==> src/rtl/keypad_pkg.sv <==
// Shared definitions for the two-digit keypad entry controller.
// Holds the key-line width, the entry state encoding and the
// one-hot-to-BCD decoder used when a debounced press is accepted.
package keypad_pkg;

  localparam int KEY_W = 10;

  typedef enum logic [1:0] {
    EMPTY = 2'd0,
    ONE   = 2'd1,
    TWO   = 2'd2,
    DONE  = 2'd3
  } state_e;

  // Key line i carries digit 10-i, except line 0 which carries 0.
  // Higher indices overwrite lower ones, so the highest set line wins.
  function automatic logic [3:0] onehot_to_bcd(input logic [KEY_W-1:0] keys);
    logic [3:0] bcd;
    bcd = 4'd0;
    for (int i = 1; i < KEY_W; i++) begin
      if (keys[i]) bcd = 4'(KEY_W - i);
    end
    return bcd;
  endfunction

endpackage

==> src/rtl/key_debounce.sv <==
// Synchroniser, debounce counter and press/release arming for the raw
// keypad lines.
//   clk_i      system clock, rising edge
//   rst_i      asynchronous active-high reset
//   keys_i     raw asynchronous key lines
//   strobe_o   one-cycle pulse when a stable nonzero pattern is accepted
//   pattern_o  synchronised key pattern (valid to decode while strobe_o=1)
module key_debounce
  import keypad_pkg::*;
#(
  parameter int DEB_CYCLES = 4,
  parameter int CNT_W      = 8
) (
  input  logic             clk_i,
  input  logic             rst_i,
  input  logic [KEY_W-1:0] keys_i,
  output logic             strobe_o,
  output logic [KEY_W-1:0] pattern_o
);

  localparam logic [CNT_W-1:0] CNT_LAST = CNT_W'(DEB_CYCLES - 1);

  logic [KEY_W-1:0] sync1_q, sync2_q, prev_q;
  logic [CNT_W-1:0] cnt_q, cnt_d;
  logic             armed_q, armed_d;
  logic             same, at_last;

  // Two-flop synchroniser plus a copy of the previous synchronised sample.
  // Armed comes out of reset cleared so a key held through reset is ignored.
  always_ff @(posedge clk_i or posedge rst_i) begin
    if (rst_i) begin
      sync1_q <= '0;
      sync2_q <= '0;
      prev_q  <= '0;
      cnt_q   <= '0;
      armed_q <= 1'b0;
    end else begin
      sync1_q <= keys_i;
      sync2_q <= sync1_q;
      prev_q  <= sync2_q;
      cnt_q   <= cnt_d;
      armed_q <= armed_d;
    end
  end

  // The counter saturates at its terminal value so a long hold can never
  // wrap round and look like a fresh stable run.
  always_comb begin
    same     = (sync2_q == prev_q);
    at_last  = (cnt_q == CNT_LAST);
    cnt_d    = '0;
    armed_d  = armed_q;
    strobe_o = 1'b0;
    if (same) begin
      cnt_d = at_last ? cnt_q : cnt_q + CNT_W'(1);
    end
    if (same && at_last && armed_q && (sync2_q != '0)) begin
      strobe_o = 1'b1;
      armed_d  = 1'b0;
    end else if (same && at_last && (sync2_q == '0)) begin
      armed_d = 1'b1;
    end
  end

  assign pattern_o = sync2_q;

endmodule

==> src/rtl/keypad_2digit_ctrl.sv <==
// Two-digit decimal keypad entry controller. Debounced key presses are
// shifted calculator-style into units/tens registers; enter commits the
// number, which is then held with valid_o until the consumer acks.
//   clk_i    system clock, rising edge
//   rst_i    asynchronous active-high reset
//   dig_i    raw key lines, dig_i[9]=1 ... dig_i[1]=9, dig_i[0]=0
//   clr_i    synchronous clear of the entry (pulse)
//   enter_i  commit the current entry (pulse)
//   ack_i    consumer has taken the value (used only while valid_o=1)
//   uni_o    units digit, BCD
//   dec_o    tens digit, BCD
//   value_o  binary value dec*10+uni
//   count_o  number of digits entered (0..2)
//   valid_o  entry committed and held
//   err_o    one-cycle pulse on a rejected action
module keypad_2digit_ctrl
  import keypad_pkg::*;
#(
  parameter int DEB_CYCLES = 4,
  parameter int CNT_W      = 8
) (
  input  logic             clk_i,
  input  logic             rst_i,
  input  logic [KEY_W-1:0] dig_i,
  input  logic             clr_i,
  input  logic             enter_i,
  input  logic             ack_i,
  output logic [3:0]       uni_o,
  output logic [3:0]       dec_o,
  output logic [6:0]       value_o,
  output logic [1:0]       count_o,
  output logic             valid_o,
  output logic             err_o
);

  state_e           state_q, state_d;
  logic [3:0]       uni_q, uni_d, dec_q, dec_d;
  logic [6:0]       value_q, value_d;
  logic [1:0]       count_q, count_d;
  logic             err_q, err_d;
  logic             key_stb;
  logic [KEY_W-1:0] key_pat;
  logic [3:0]       key_digit;

  key_debounce #(
    .DEB_CYCLES(DEB_CYCLES),
    .CNT_W     (CNT_W)
  ) u_debounce (
    .clk_i    (clk_i),
    .rst_i    (rst_i),
    .keys_i   (dig_i),
    .strobe_o (key_stb),
    .pattern_o(key_pat)
  );

  assign key_digit = onehot_to_bcd(key_pat);

  always_ff @(posedge clk_i or posedge rst_i) begin
    if (rst_i) begin
      state_q <= EMPTY;
      uni_q   <= '0;
      dec_q   <= '0;
      value_q <= '0;
      count_q <= '0;
      err_q   <= 1'b0;
    end else begin
      state_q <= state_d;
      uni_q   <= uni_d;
      dec_q   <= dec_d;
      value_q <= value_d;
      count_q <= count_d;
      err_q   <= err_d;
    end
  end

  // Priority: clr, then ack (DONE only), then enter, then key strobe.
  // Enter always shadows a simultaneous key, so the key is simply dropped.
  always_comb begin
    state_d = state_q;
    uni_d   = uni_q;
    dec_d   = dec_q;
    count_d = count_q;
    err_d   = 1'b0;
    if (clr_i) begin
      state_d = EMPTY;
      uni_d   = '0;
      dec_d   = '0;
      count_d = '0;
    end else begin
      case (state_q)
        EMPTY: begin
          if (enter_i) begin
            err_d = 1'b1;
          end else if (key_stb) begin
            uni_d   = key_digit;
            dec_d   = '0;
            count_d = 2'd1;
            state_d = ONE;
          end
        end
        ONE: begin
          if (enter_i) begin
            state_d = DONE;
          end else if (key_stb) begin
            dec_d   = uni_q;
            uni_d   = key_digit;
            count_d = 2'd2;
            state_d = TWO;
          end
        end
        TWO: begin
          if (enter_i) begin
            state_d = DONE;
          end else if (key_stb) begin
            err_d = 1'b1;
          end
        end
        DONE: begin
          if (ack_i) begin
            state_d = EMPTY;
            uni_d   = '0;
            dec_d   = '0;
            count_d = '0;
          end
        end
        default: state_d = EMPTY;
      endcase
    end
    // Always derived from the next digits so it moves on the same edge.
    value_d = {3'b000, dec_d} * 7'd10 + {3'b000, uni_d};
  end

  assign uni_o   = uni_q;
  assign dec_o   = dec_q;
  assign value_o = value_q;
  assign count_o = count_q;
  assign valid_o = (state_q == DONE);
  assign err_o   = err_q;

endmodule

==> config.mk <==
export PLATFORM = ihp-sg13g2
export DESIGN_NAME = keypad_2digit_ctrl
export DESIGN_NICKNAME = d
export VERILOG_FILES = /design/src/rtl/keypad_pkg.sv /design/src/rtl/key_debounce.sv /design/src/rtl/keypad_2digit_ctrl.sv
export SDC_FILE = /design/constraint.sdc
export NUM_CORES = 1
export LEC_CHECK = 0
export BUFFER_PORTS_ARGS = -buffer_cell sg13g2_buf_2
export CAP_MARGIN = 15
export CORE_UTILIZATION = 57
export CTS_BUF_LIST = sg13g2_buf_16
export CTS_CLUSTER_DIAMETER = 50
export DETAILED_ROUTE_END_ITERATION = 12
export MAX_ROUTING_LAYER = Metal4
export PLACE_DENSITY = 0.89
export SYNTH_ARGS = -nofsm -noshare
export SYNTH_HDL_FRONTEND = slang
export SYNTH_SLANG_ARGS = --single-unit
==> constraint.sdc <==
create_clock -name clk_i -period 2.4 [get_ports clk_i]
set_input_delay 0.24 -clock clk_i [delete_from_list [all_inputs] [get_ports clk_i]]
set_output_delay 0.24 -clock clk_i [all_outputs]
set_load 0.05 [all_outputs]
==> results of run 1 <==
## worst max-delay path: cells and delay by family (launching register included)
| kind | cells | cell delay (ns) |
|---|---|---|
| AND/OR/NAND/NOR | 4 | 0.80 |
| XOR/XNOR | 3 | 0.36 |
| buffers and inverters | 2 | 0.34 |
| flip-flops | 1 | 0.22 |
| AO/OA/AOI/OAI | 1 | 0.17 |
## synthesized netlist by cell type
cell type and number:
or2_1 4, a21o_2 1, nor3_1 5, inv_1 14, or4_1 2, o21ai_1 16, nor2_1 20, nor2b_1 4
or3_1 1, nand2_1 24, and3_1 3, and2_1 11, nor4_2 4, buf_8 1, nor2_2 1, xnor2_1 7
a21oi_1 12, a221oi_1 3, nand3_1 15, buf_4 1, buf_2 5, dfrbpq_1 58, mux2_2 2, xor2_1 16
nand4_1 5, and4_1 2, nand2b_1 2, nand3b_1 3, a22oi_1 2, nor4_1 4, buf_1 4, a21o_1 2
## through the flow
stage          setup slack, ns  utilization  instances
6_report                 0.373        0.746        317
5_1_grt                  0.181        0.746        317
4_1_cts                  0.399        0.746        317
3_5_place_dp             0.513        0.645        294
3_3_place_gp             0.557        0.645        294
2_1_floorplan            0.688            -        254
## where the power goes
group	total, W	switching, W	internal, W
clock network	0.00139	0.000364	0.00103
logic	0.0000496	0.0000312	0.0000184
registers	0.00133	0.0000105	0.00132
total	0.00277	0.000406	0.00236
## registers in the layout (all words and copies together), names as in the netlist
| name | flops |
|---|---|
| uni_o | 3 |
| err_o | 1 |
| u_debounce.armed_q | 1 |
| u_debounce.sync1_q | 10 |
| u_debounce.pattern_o | 10 |
| u_debounce.cnt_q | 8 |
| count_o | 2 |
| value_o | 7 |
| u_debounce.prev_q | 10 |
| dec_o | 4 |
| state_q | 2 |
## kinds of logic after synthesis
logic type | count (synthesis)
flops | 58
buf+inv | 25
xor+xnor | 23
compound gates | 36
simple gates | 110
mux | 2
## routing by layer
layer   routed length [um]  vias to the layer above  track usage
Metal5                   0                        -            -
Metal4                 410                        0      0.00445
Metal3                3420                       84        0.111
Metal2                4610                      938        0.211
Metal1                   -                     1038            -
## layout make-up
class	instances	area, sq um	area share
repair buffers	51	430	0.0727
flip-flops and latches	58	2840	0.480
clock inverters	6	32.7	0.00552
multi-input cells	171	1770	0.299
inverters	14	76.2	0.0129
clock buffers	17	771	0.130
## how the worst max path moves through the flow
stage / cells past startpoint / endpoint / slack [ns]
6_report: 10 / value_o[4] / 0.37
5_1_grt: 10 / value_o[6] / 0.18
4_1_cts: 10 / value_o[6] / 0.40
3_5_place_dp: 10 / value_o[6] / 0.51
3_3_place_gp: 10 / value_o[6] / 0.56
2_1_floorplan: 11 / value_o[6] / 0.69
==> impl_metrics.py, run 1 <==
metrics = {
    "outcome": {
        "outcome": "finished with violations",
        "violations": "fanout limit",
    },
    "synthesis": {
        "synth_xor_area_frac": 0.0696,
        "syn_area_per_cell_sq_um": 18.9,
        "yosysTopAreaCellShare": 0.592,
        "yosys.area_share.simple": 0.216,
        "ys_seq_area_frac": 0.592,
        "yosysWarnings": 1,
        "synth_cell_types": 32,
        "synth.cell_area_sq_um": 4800,
        "ys_ff_latch": 58,
        "synthCells": 254,
        "synthMuxAreaShare": 0.00832,
        "syn-num-nets": 269,
        "synth_top_cell_by_area": "dfrbpq_1",
        "synthTopCellsByArea": "dfrbpq_1, xor2_1, nand2_1",
        "synth_compound_area_frac": 0.0749,
        "synth_comb_area_leader": "simple AND/OR/NAND/NOR gates",
    },
    "grt": {
        "grt_max_degree": 17,
        "grt_first_pass_wirelength_mm": 13.8,
        "grt_pass1_vias": 2123,
        "antenna_found_initial": 0,
        "track_usage": 0.109,
        "grt-ovfl-total": 0,
    },
    "placed_design": {
        "place_area_sq_um": 5110,
        "place_congestion": 0.607,
        "dp_hpwl_mm": 5.40,
        "io_buffers": 33,
    },
    "clock_network": {
        "clock-sinks": 58,
        "cts_setup_buffers": 0,
        "clk_latency_ns": 0.21,
        "cts_tree": "built",
        "path_clk_slew_ns": 0.02,
        "cts_resized": 0,
        "cts_buffer_depth": 2,
        "h-tree-depth": 4,
        "cts-root-buf": "buf_16",
        "ctsHoldBuffers": 0,
        "cts_buffers": 17,
    },
    "pwr": {
        "p_total_w": 0.00277,
        "leakagePower_nw": 177,
        "peakVddDrop_uv": 3420,
        "power_density_nw_per_um2": 468,
    },
    "route": {
        "postRouteAntennaNets": 0,
        "first_pass_iters": 4,
        "drc": 0,
        "num_vias": 2060,
        "wire_per_inst_um": 26.6,
        "dr.first_iter.drc_count": 119,
        "wl_mm": 8.44,
        "vias_per_cell": 6.50,
    },
    "critical_path": {
        "required_ns": 2.48,
        "arrival_ns": 2.10,
        "reg2reg_from": "u_debounce.pattern_o[3]",
        "critPathMaxStageDelay_ns": 0.26,
        "crit_slowest_cell": "nor4_1",
        "crit_top_cell": "xnor2_1",
        "critPathCaptureType": "flop",
        "r2r_slack_ns": 0.37,
        "worst_setup_path_start_kind": "flop",
        "crit_path_max_fanout": 8,
        "r2r_cells": 10,
        "path_cells": "nor4_1 > and3_1 > or4_1 > nor2_2 > buf_1 > o21ai_1 > buf_1 > xnor2_1 > xnor2_1 > xnor2_1",
        "crit_start": "u_debounce.pattern_o[3]",
        "r2r-end": "value_o[4]",
        "worstSetupPathType": "flop to flop",
    },
    "timing": {
        "fin_tns_setup_ns": 0,
        "skew_ns": 0.0119,
        "worstMarginPinSlew_ns": 0.321,
        "fin_hold_ws_ns": 0.114,
        "slew_headroom": 0.872,
        "drv_fanout": 1,
        "finalHoldViolCount": 0,
        "slew_viol_final": 0,
        "period_share": 0.845,
        "fmax_mhz": 493,
        "finalCriticalPeriod_ns": 2.03,
        "rsz0062_at_grt": "no",
        "final-setup-viol-count": 0,
    },
    "min_path": {
        "min_to": "u_debounce.sync1_q[0]",
        "whs_path_depth": 1,
        "min_from": "dig_i[0]",
        "hold_path_class": "input pin to flop",
    },
    "floorplanning": {
        "die_h_um": 127,
        "die_w_um": 127,
        "initial_core_util": 0.605,
        "nWellTaps": 0,
        "io_pins": 34,
        "rows": 23,
        "die-area_sq_um": 16100,
        "core_area_sq_um": 7930,
    },
    "cells_and_area": {
        "postLayoutCellArea_sq_um": 5920,
        "num_antenna_cells": 0,
        "layout_common_cells": "dfrbpq_1, buf_2, nand2_1, inv_1, nor2_1",
        "nets": 328,
        "layout_commonest_cell": "dfrbpq_1",
        "drive_gt1_frac": 0.183,
        "syn2layout_area_growth_pct": 23.4,
        "nFillCells": 315,
    },
    "run": {
        "maxCapViolCount": 0,
    },
}
(Power assumes the default switching activity.)
==> run 2, diff against run 1 <==
--- a/config.mk
+++ b/config.mk
@@ -7,12 +7,12 @@
 export LEC_CHECK = 0
 export BUFFER_PORTS_ARGS = -buffer_cell sg13g2_buf_2
 export CAP_MARGIN = 15
-export CORE_UTILIZATION = 57
+export CORE_UTILIZATION = 51
 export CTS_BUF_LIST = sg13g2_buf_16
 export CTS_CLUSTER_DIAMETER = 50
 export DETAILED_ROUTE_END_ITERATION = 12
 export MAX_ROUTING_LAYER = Metal4
-export PLACE_DENSITY = 0.89
+export PLACE_DENSITY = 0.85
 export SYNTH_ARGS = -nofsm -noshare
 export SYNTH_HDL_FRONTEND = slang
 export SYNTH_SLANG_ARGS = --single-unit
==> constraint.sdc (replaced) <==
create_clock -name clk_i -period 1.7 [get_ports clk_i]
set_input_delay 0.17 -clock clk_i [delete_from_list [all_inputs] [get_ports clk_i]]
set_output_delay 0.17 -clock clk_i [all_outputs]
set_load 0.05 [all_outputs]
==> impl_metrics.py, run 2 (same netlist as run 1, synthesis figures left out) <==
metrics = {
    "timing": {
        "slew_headroom": 0.875,
        "fmax_mhz": 561,
        "slew_viol_final": 0,
        "drv_fanout": 1,
        "fin_hold_ws_ns": 0.0481,
        "setup_ws_ns": -0.0834,
        "skew_ns": 0.00881,
        "worstMarginPinSlew_ns": 0.313,
        "finalHoldViolCount": 0,
        "final-setup-viol-count": 4,
        "finalCriticalPeriod_ns": 1.78,
        "period_share": 1.05,
        "rsz0062_at_grt": "yes",
    },
    "pwr": {
        "p_int_w": 0.00334,
        "p_seq_frac": 0.479,
        "peakVddDrop_uv": 4560,
        "power_frac_comb": 0.019,
        "power.switching_w": 0.000571,
        "p_sw_frac": 0.146,
        "leakagePower_nw": 232,
        "pwr-share-clk": 0.501,
        "power_density_nw_per_um2": 622,
    },
    "route": {
        "metal4_length_um": 857,
        "metal3_length_mm": 3.46,
        "first_pass_iters": 4,
        "postRouteAntennaNets": 0,
        "metal2_length_mm": 4.62,
        "drc": 0,
        "wl_mm": 8.93,
        "dr.first_iter.drc_count": 162,
        "num_vias": 2268,
        "vias_per_cell": 6.34,
        "wire_per_inst_um": 24.9,
    },
    "floorplanning": {
        "die_w_um": 132,
        "die-area_sq_um": 17400,
        "nWellTaps": 0,
        "io_pins": 34,
        "core_area_sq_um": 9120,
        "initial_core_util": 0.526,
        "rows": 25,
        "die_h_um": 132,
    },
    "min_path": {
        "min_to": "u_debounce.sync1_q[4]",
        "hold_path_class": "input pin to flop",
        "min_from": "dig_i[4]",
        "whs_path_depth": 1,
    },
    "critical_path": {
        "worstSetupPathType": "flop to flop",
        "critPathCaptureType": "flop",
        "required_ns": 1.78,
        "reg2reg_from": "u_debounce.pattern_o[4]",
        "crit_path_max_fanout": 6,
        "r2r_slack_ns": -0.08,
        "arrival_ns": 1.86,
        "worst_setup_path_start_kind": "flop",
        "r2r-end": "value_o[3]",
        "r2r_cells": 10,
    },
    "cells_and_area": {
        "layout.cells.non_filler": 358,
        "layout_common_cells": "dfrbpq_1, buf_1, buf_2, nand2_1, inv_1",
        "nets": 369,
        "utilization": 0.689,
        "layout_commonest_cell": "dfrbpq_1",
        "num_antenna_cells": 0,
        "drive_gt1_frac": 0.218,
        "postLayoutCellArea_sq_um": 6290,
        "syn2layout_area_growth_pct": 31.0,
    },
    "outcome": {
        "outcome": "finished with violations",
        "violations": "fanout limit, setup timing",
    },
    "placed_design": {
        "place_congestion": 0.613,
        "place_inst": 315,
        "dp_hpwl_mm": 5.76,
        "io_buffers": 33,
        "place_area_sq_um": 5280,
    },
    "clock_network": {
        "cts_buffers": 17,
        "cts-root-buf": "buf_16",
        "path_clk_slew_ns": 0.02,
        "cts_tree": "built",
        "h-tree-depth": 4,
        "clock-sinks": 58,
        "clk_latency_ns": 0.21,
        "cts_buffer_depth": 2,
    },
    "grt": {
        "grt_first_pass_wirelength_mm": 13.4,
        "grt_pass1_vias": 2186,
        "grt_max_degree": 17,
        "antenna_found_initial": 0,
        "grt-ovfl-total": 0,
        "track_usage": 0.0965,
    },
    "run": {
        "maxCapViolCount": 0,
    },
}
==> run 2: cell types whose count changed in the layout (fill, tap and decap cells not counted), moves of 2 or more <==
cell / previous run / this run
buf_1: 18 / 48
and2_1: 11 / 9
buf_2: 33 / 43
nor4_2: 4 / 7
nor4_1: 4 / 1
and2_2: 0 / 2
==> run 2: how the worst max path moves through the flow <==
stage / depth (start not counted) / slack (ns) / endpoint / start
3_5_place_dp: 10 / -0.04 / value_o[4] / u_debounce.pattern_o[4]
3_3_place_gp: 10 / 0.03 / value_o[6] / u_debounce.pattern_o[3]
6_report: 10 / -0.08 / value_o[3] / u_debounce.pattern_o[4]
5_1_grt: 10 / -0.16 / value_o[3] / u_debounce.cnt_q[5]
4_1_cts: 10 / -0.02 / value_o[6] / u_debounce.pattern_o[3]
2_1_floorplan: 11 / 0.002 / value_o[6] / u_debounce.cnt_q[5]
==> run 2: worst max-delay path: stages (launching register included) <==
cell and delay [ns]:
dfrbpq_1 0.22, xor2_1 0.13, nor4_2 0.19, and4_2 0.24, buf_1 0.09, nand3_1 0.10
and2_1 0.18, a21oi_1 0.12, o21ai_1 0.10, o21ai_1 0.14, xor2_1 0.13
==> run 2: layout make-up <==
class,instances,area [sq um]
Inverter,14,76.2
Sequential cell,58,2840
Fill cell,392,2830
Clock inverter,6,32.7
Clock buffer,17,771
Multi-Input combinational cell,171,1810
Timing Repair Buffer,92,753
==> run 2: metal layers <==
layer / GRT usage / vias up / part of all wire
Metal2: 0.183 / 1018 / 0.52
Metal5: - / - / 0
Metal1: - / 1117 / -
Metal4: 0.00596 / 0 / 0.096
Metal3: 0.0995 / 133 / 0.39
==> run 2: timing repair <==
| item | in CTS | in global routing |
|---|---|---|
| pin swaps | 7 | 18 |
| setup buffers | 12 | 8 |
| hold buffers | 0 | 0 |
| setup endpoints to repair | 3 | 4 |
| gates resized for setup | 5 | 10 |
| endpoints found under the hold margin | 0 | 0 |
==> run 2: through the flow <==
| step | setup TNS [ns] | total power, W | worst slack, ns |
|---|---|---|---|
| after global placement | 0 | 0.00195 | 0.0342 |
| after global routing | -0.611 | 0.00400 | -0.161 |
| after floorplan | 0 | 0.00193 | 0.00196 |
| final | -0.243 | 0.00391 | -0.0834 |
| after detailed placement | -0.0681 | 0.00196 | -0.0357 |
| after CTS | -0.0399 | 0.00393 | -0.0220 |
==> run 2: power by group through the flow <==
stage	Combinational (W)	Clock [W]	Sequential [W]
global route	0.0000827	0.00204	0.00188
global placement	0.0000683	0	0.00188
CTS	0.0000716	0.00198	0.00187
finish	0.0000754	0.00196	0.00187
floorplan	0.0000397	0	0.00189
detailed placement	0.0000705	0	0.00189
==> run 3, diff against run 2 <==
--- a/config.mk
+++ b/config.mk
@@ -7,7 +7,9 @@
 export LEC_CHECK = 0
 export BUFFER_PORTS_ARGS = -buffer_cell sg13g2_buf_2
 export CAP_MARGIN = 15
-export CORE_UTILIZATION = 51
+export CELL_PAD_IN_SITES_DETAIL_PLACEMENT = 0
+export CELL_PAD_IN_SITES_GLOBAL_PLACEMENT = 1
+export CORE_UTILIZATION = 42
 export CTS_BUF_LIST = sg13g2_buf_16
 export CTS_CLUSTER_DIAMETER = 50
 export DETAILED_ROUTE_END_ITERATION = 12
==> impl_metrics.py, run 3 (same netlist as run 1, synthesis figures left out) <==
metrics = {
    "clock_network": {
        "cts-root-buf": "buf_16",
        "clock-sinks": 58,
        "h-tree-depth": 4,
        "cts_buffer_depth": 2,
        "cts_buffers": 17,
        "path_clk_slew_ns": 0.02,
        "cts_tree": "built",
        "clk_latency_ns": 0.21,
    },
    "timing": {
        "fmax_mhz": 575,
        "skew_ns": 0.00405,
        "slew_viol_final": 0,
        "finalCriticalPeriod_ns": 1.74,
        "final-setup-viol-count": 3,
        "period_share": 1.02,
        "finalHoldViolCount": 0,
        "rsz0062_at_grt": "yes",
        "worstMarginPinSlew_ns": 0.308,
        "slew_headroom": 0.877,
        "setup_ws_ns": -0.0403,
        "drv_fanout": 1,
    },
    "outcome": {
        "outcome": "finished with violations",
        "violations": "fanout limit, setup timing",
    },
    "grt": {
        "grt-ovfl-total": 0,
        "grt_pass1_vias": 2280,
        "grt_max_degree": 17,
        "grt_first_pass_wirelength_mm": 13.2,
        "antenna_found_initial": 0,
        "track_usage": 0.0831,
    },
    "route": {
        "vias_per_cell": 5.63,
        "metal4_length_um": 155,
        "metal2_length_mm": 4.52,
        "drc": 0,
        "num_vias": 2107,
        "dr.first_iter.drc_count": 136,
        "metal3_length_mm": 3.52,
        "wl_mm": 8.20,
        "first_pass_iters": 4,
        "wire_per_inst_um": 21.9,
        "postRouteAntennaNets": 0,
    },
    "pwr": {
        "leakagePower_nw": 328,
        "peakVddDrop_uv": 7420,
        "power_density_nw_per_um2": 609,
    },
    "placed_design": {
        "io_buffers": 33,
        "place_congestion": 0.604,
        "dp_hpwl_mm": 6.00,
        "place_area_sq_um": 5440,
    },
    "cells_and_area": {
        "syn2layout_area_growth_pct": 33.6,
        "postLayoutCellArea_sq_um": 6410,
        "layout_commonest_cell": "buf_1",
        "utilization": 0.589,
        "nets": 385,
        "layout_common_cells": "buf_1, dfrbpq_1, buf_2, nand2_1",
        "drive_gt1_frac": 0.219,
        "nFillCells": 565,
        "num_antenna_cells": 0,
        "multi_input_area_sq_um": 1800,
        "layout.area.seq_sq_um": 2840,
    },
    "floorplanning": {
        "die_h_um": 142,
        "io_pins": 34,
        "die_w_um": 142,
        "core_area_sq_um": 10900,
        "initial_core_util": 0.441,
        "rows": 27,
        "die-area_sq_um": 20100,
        "nWellTaps": 0,
    },
    "critical_path": {
        "crit_path_max_fanout": 6,
        "crit_cells": 12,
        "r2r_cells": 12,
        "cp.buffers_inverters": 3,
        "required_ns": 1.78,
        "arrival_ns": 1.82,
        "cp_top_family": "simple AND/OR/NAND/NOR gates",
        "crit_slowest_cell": "dfrbpq_2",
        "path_cells": "xor2_1 > nor4_2 > buf_1 > nand4_1 > buf_2 > o21ai_1 > nand4_1 > a21o_1 > buf_1 > and2_1 > o21ai_1 > nand3_1",
        "critPathMaxStageDelay_ns": 0.19,
        "r2r_slack_ns": -0.04,
        "worstSetupPathType": "flop to flop",
        "critPathCaptureType": "flop",
        "worst_setup_path_start_kind": "flop",
    },
    "min_path": {
        "whs_path_depth": 1,
        "hold_path_class": "input pin to flop",
    },
    "run": {
        "maxCapViolCount": 0,
    },
}
run 3: final timing paths:
check	from	end
max	u_debounce.pattern_o[5]	value_o[5]
min	dig_i[4]	u_debounce.sync1_q[4]
max reg2reg	u_debounce.pattern_o[5]	value_o[5]
min reg2reg	u_debounce.sync1_q[0]	u_debounce.pattern_o[0]
max in group asynchronous	rst_i	u_debounce.prev_q[4]
min in group asynchronous	rst_i	uni_o[1]
run 3: repair_timing:
item / in CTS / in global routing
pin swaps: 6 / 21
hold buffers: 0 / 0
resized for setup: 5 / 11
cloned: 0 / 0
setup endpoints to repair: 3 / 4
setup buffers: 8 / 7
run 3: layer usage:
metal / GRT usage / up-vias / part of all wire
Metal1: - / 1144 / -
Metal2: 0.149 / 927 / 0.55
Metal3: 0.0964 / 36 / 0.43
Metal4: 0 / 0 / 0.019
Metal5: - / - / 0
run 3: power breakdown:
group,internal (W),switching [W]
Clock,0.00145,0.000502
Combinational,0.0000312,0.0000471
Sequential,0.00186,0.0000110
Total,0.00334,0.000560
run 3: metrics by stage:
step / setup slack [ns] / setup TNS, ns / std cells / hold slack, ns / power [W]
2_1_floorplan: 0.00196 / 0 / 254 / 0.184 / 0.00193
3_3_place_gp: -0.0305 / -0.0550 / 336 / 0.184 / 0.00196
3_5_place_dp: -0.0496 / -0.0814 / 336 / 0.184 / 0.00196
4_1_cts: 0.00103 / 0 / 367 / 0.0343 / 0.00393
5_1_grt: -0.150 / -0.658 / 374 / 0.0276 / 0.00399
6_report: -0.0403 / -0.0987 / 374 / 0.0497 / 0.00390
run 3: layout make-up:
cell class | count | area share
clock inverters | 6 | 0.00509
clock buffers | 17 | 0.120
flip-flops and latches | 58 | 0.444
inverters | 14 | 0.0122
repair buffers | 108 | 0.138
multi-input cells | 171 | 0.280
run 3: worst reg2reg max path: cells and delay by family, from the launching register on:
family          cells  stage delay (ns)
simple gates        5             0.57
compound gates      3             0.41
buf+inv             3             0.32
flops               1             0.19
xor+xnor            1             0.11
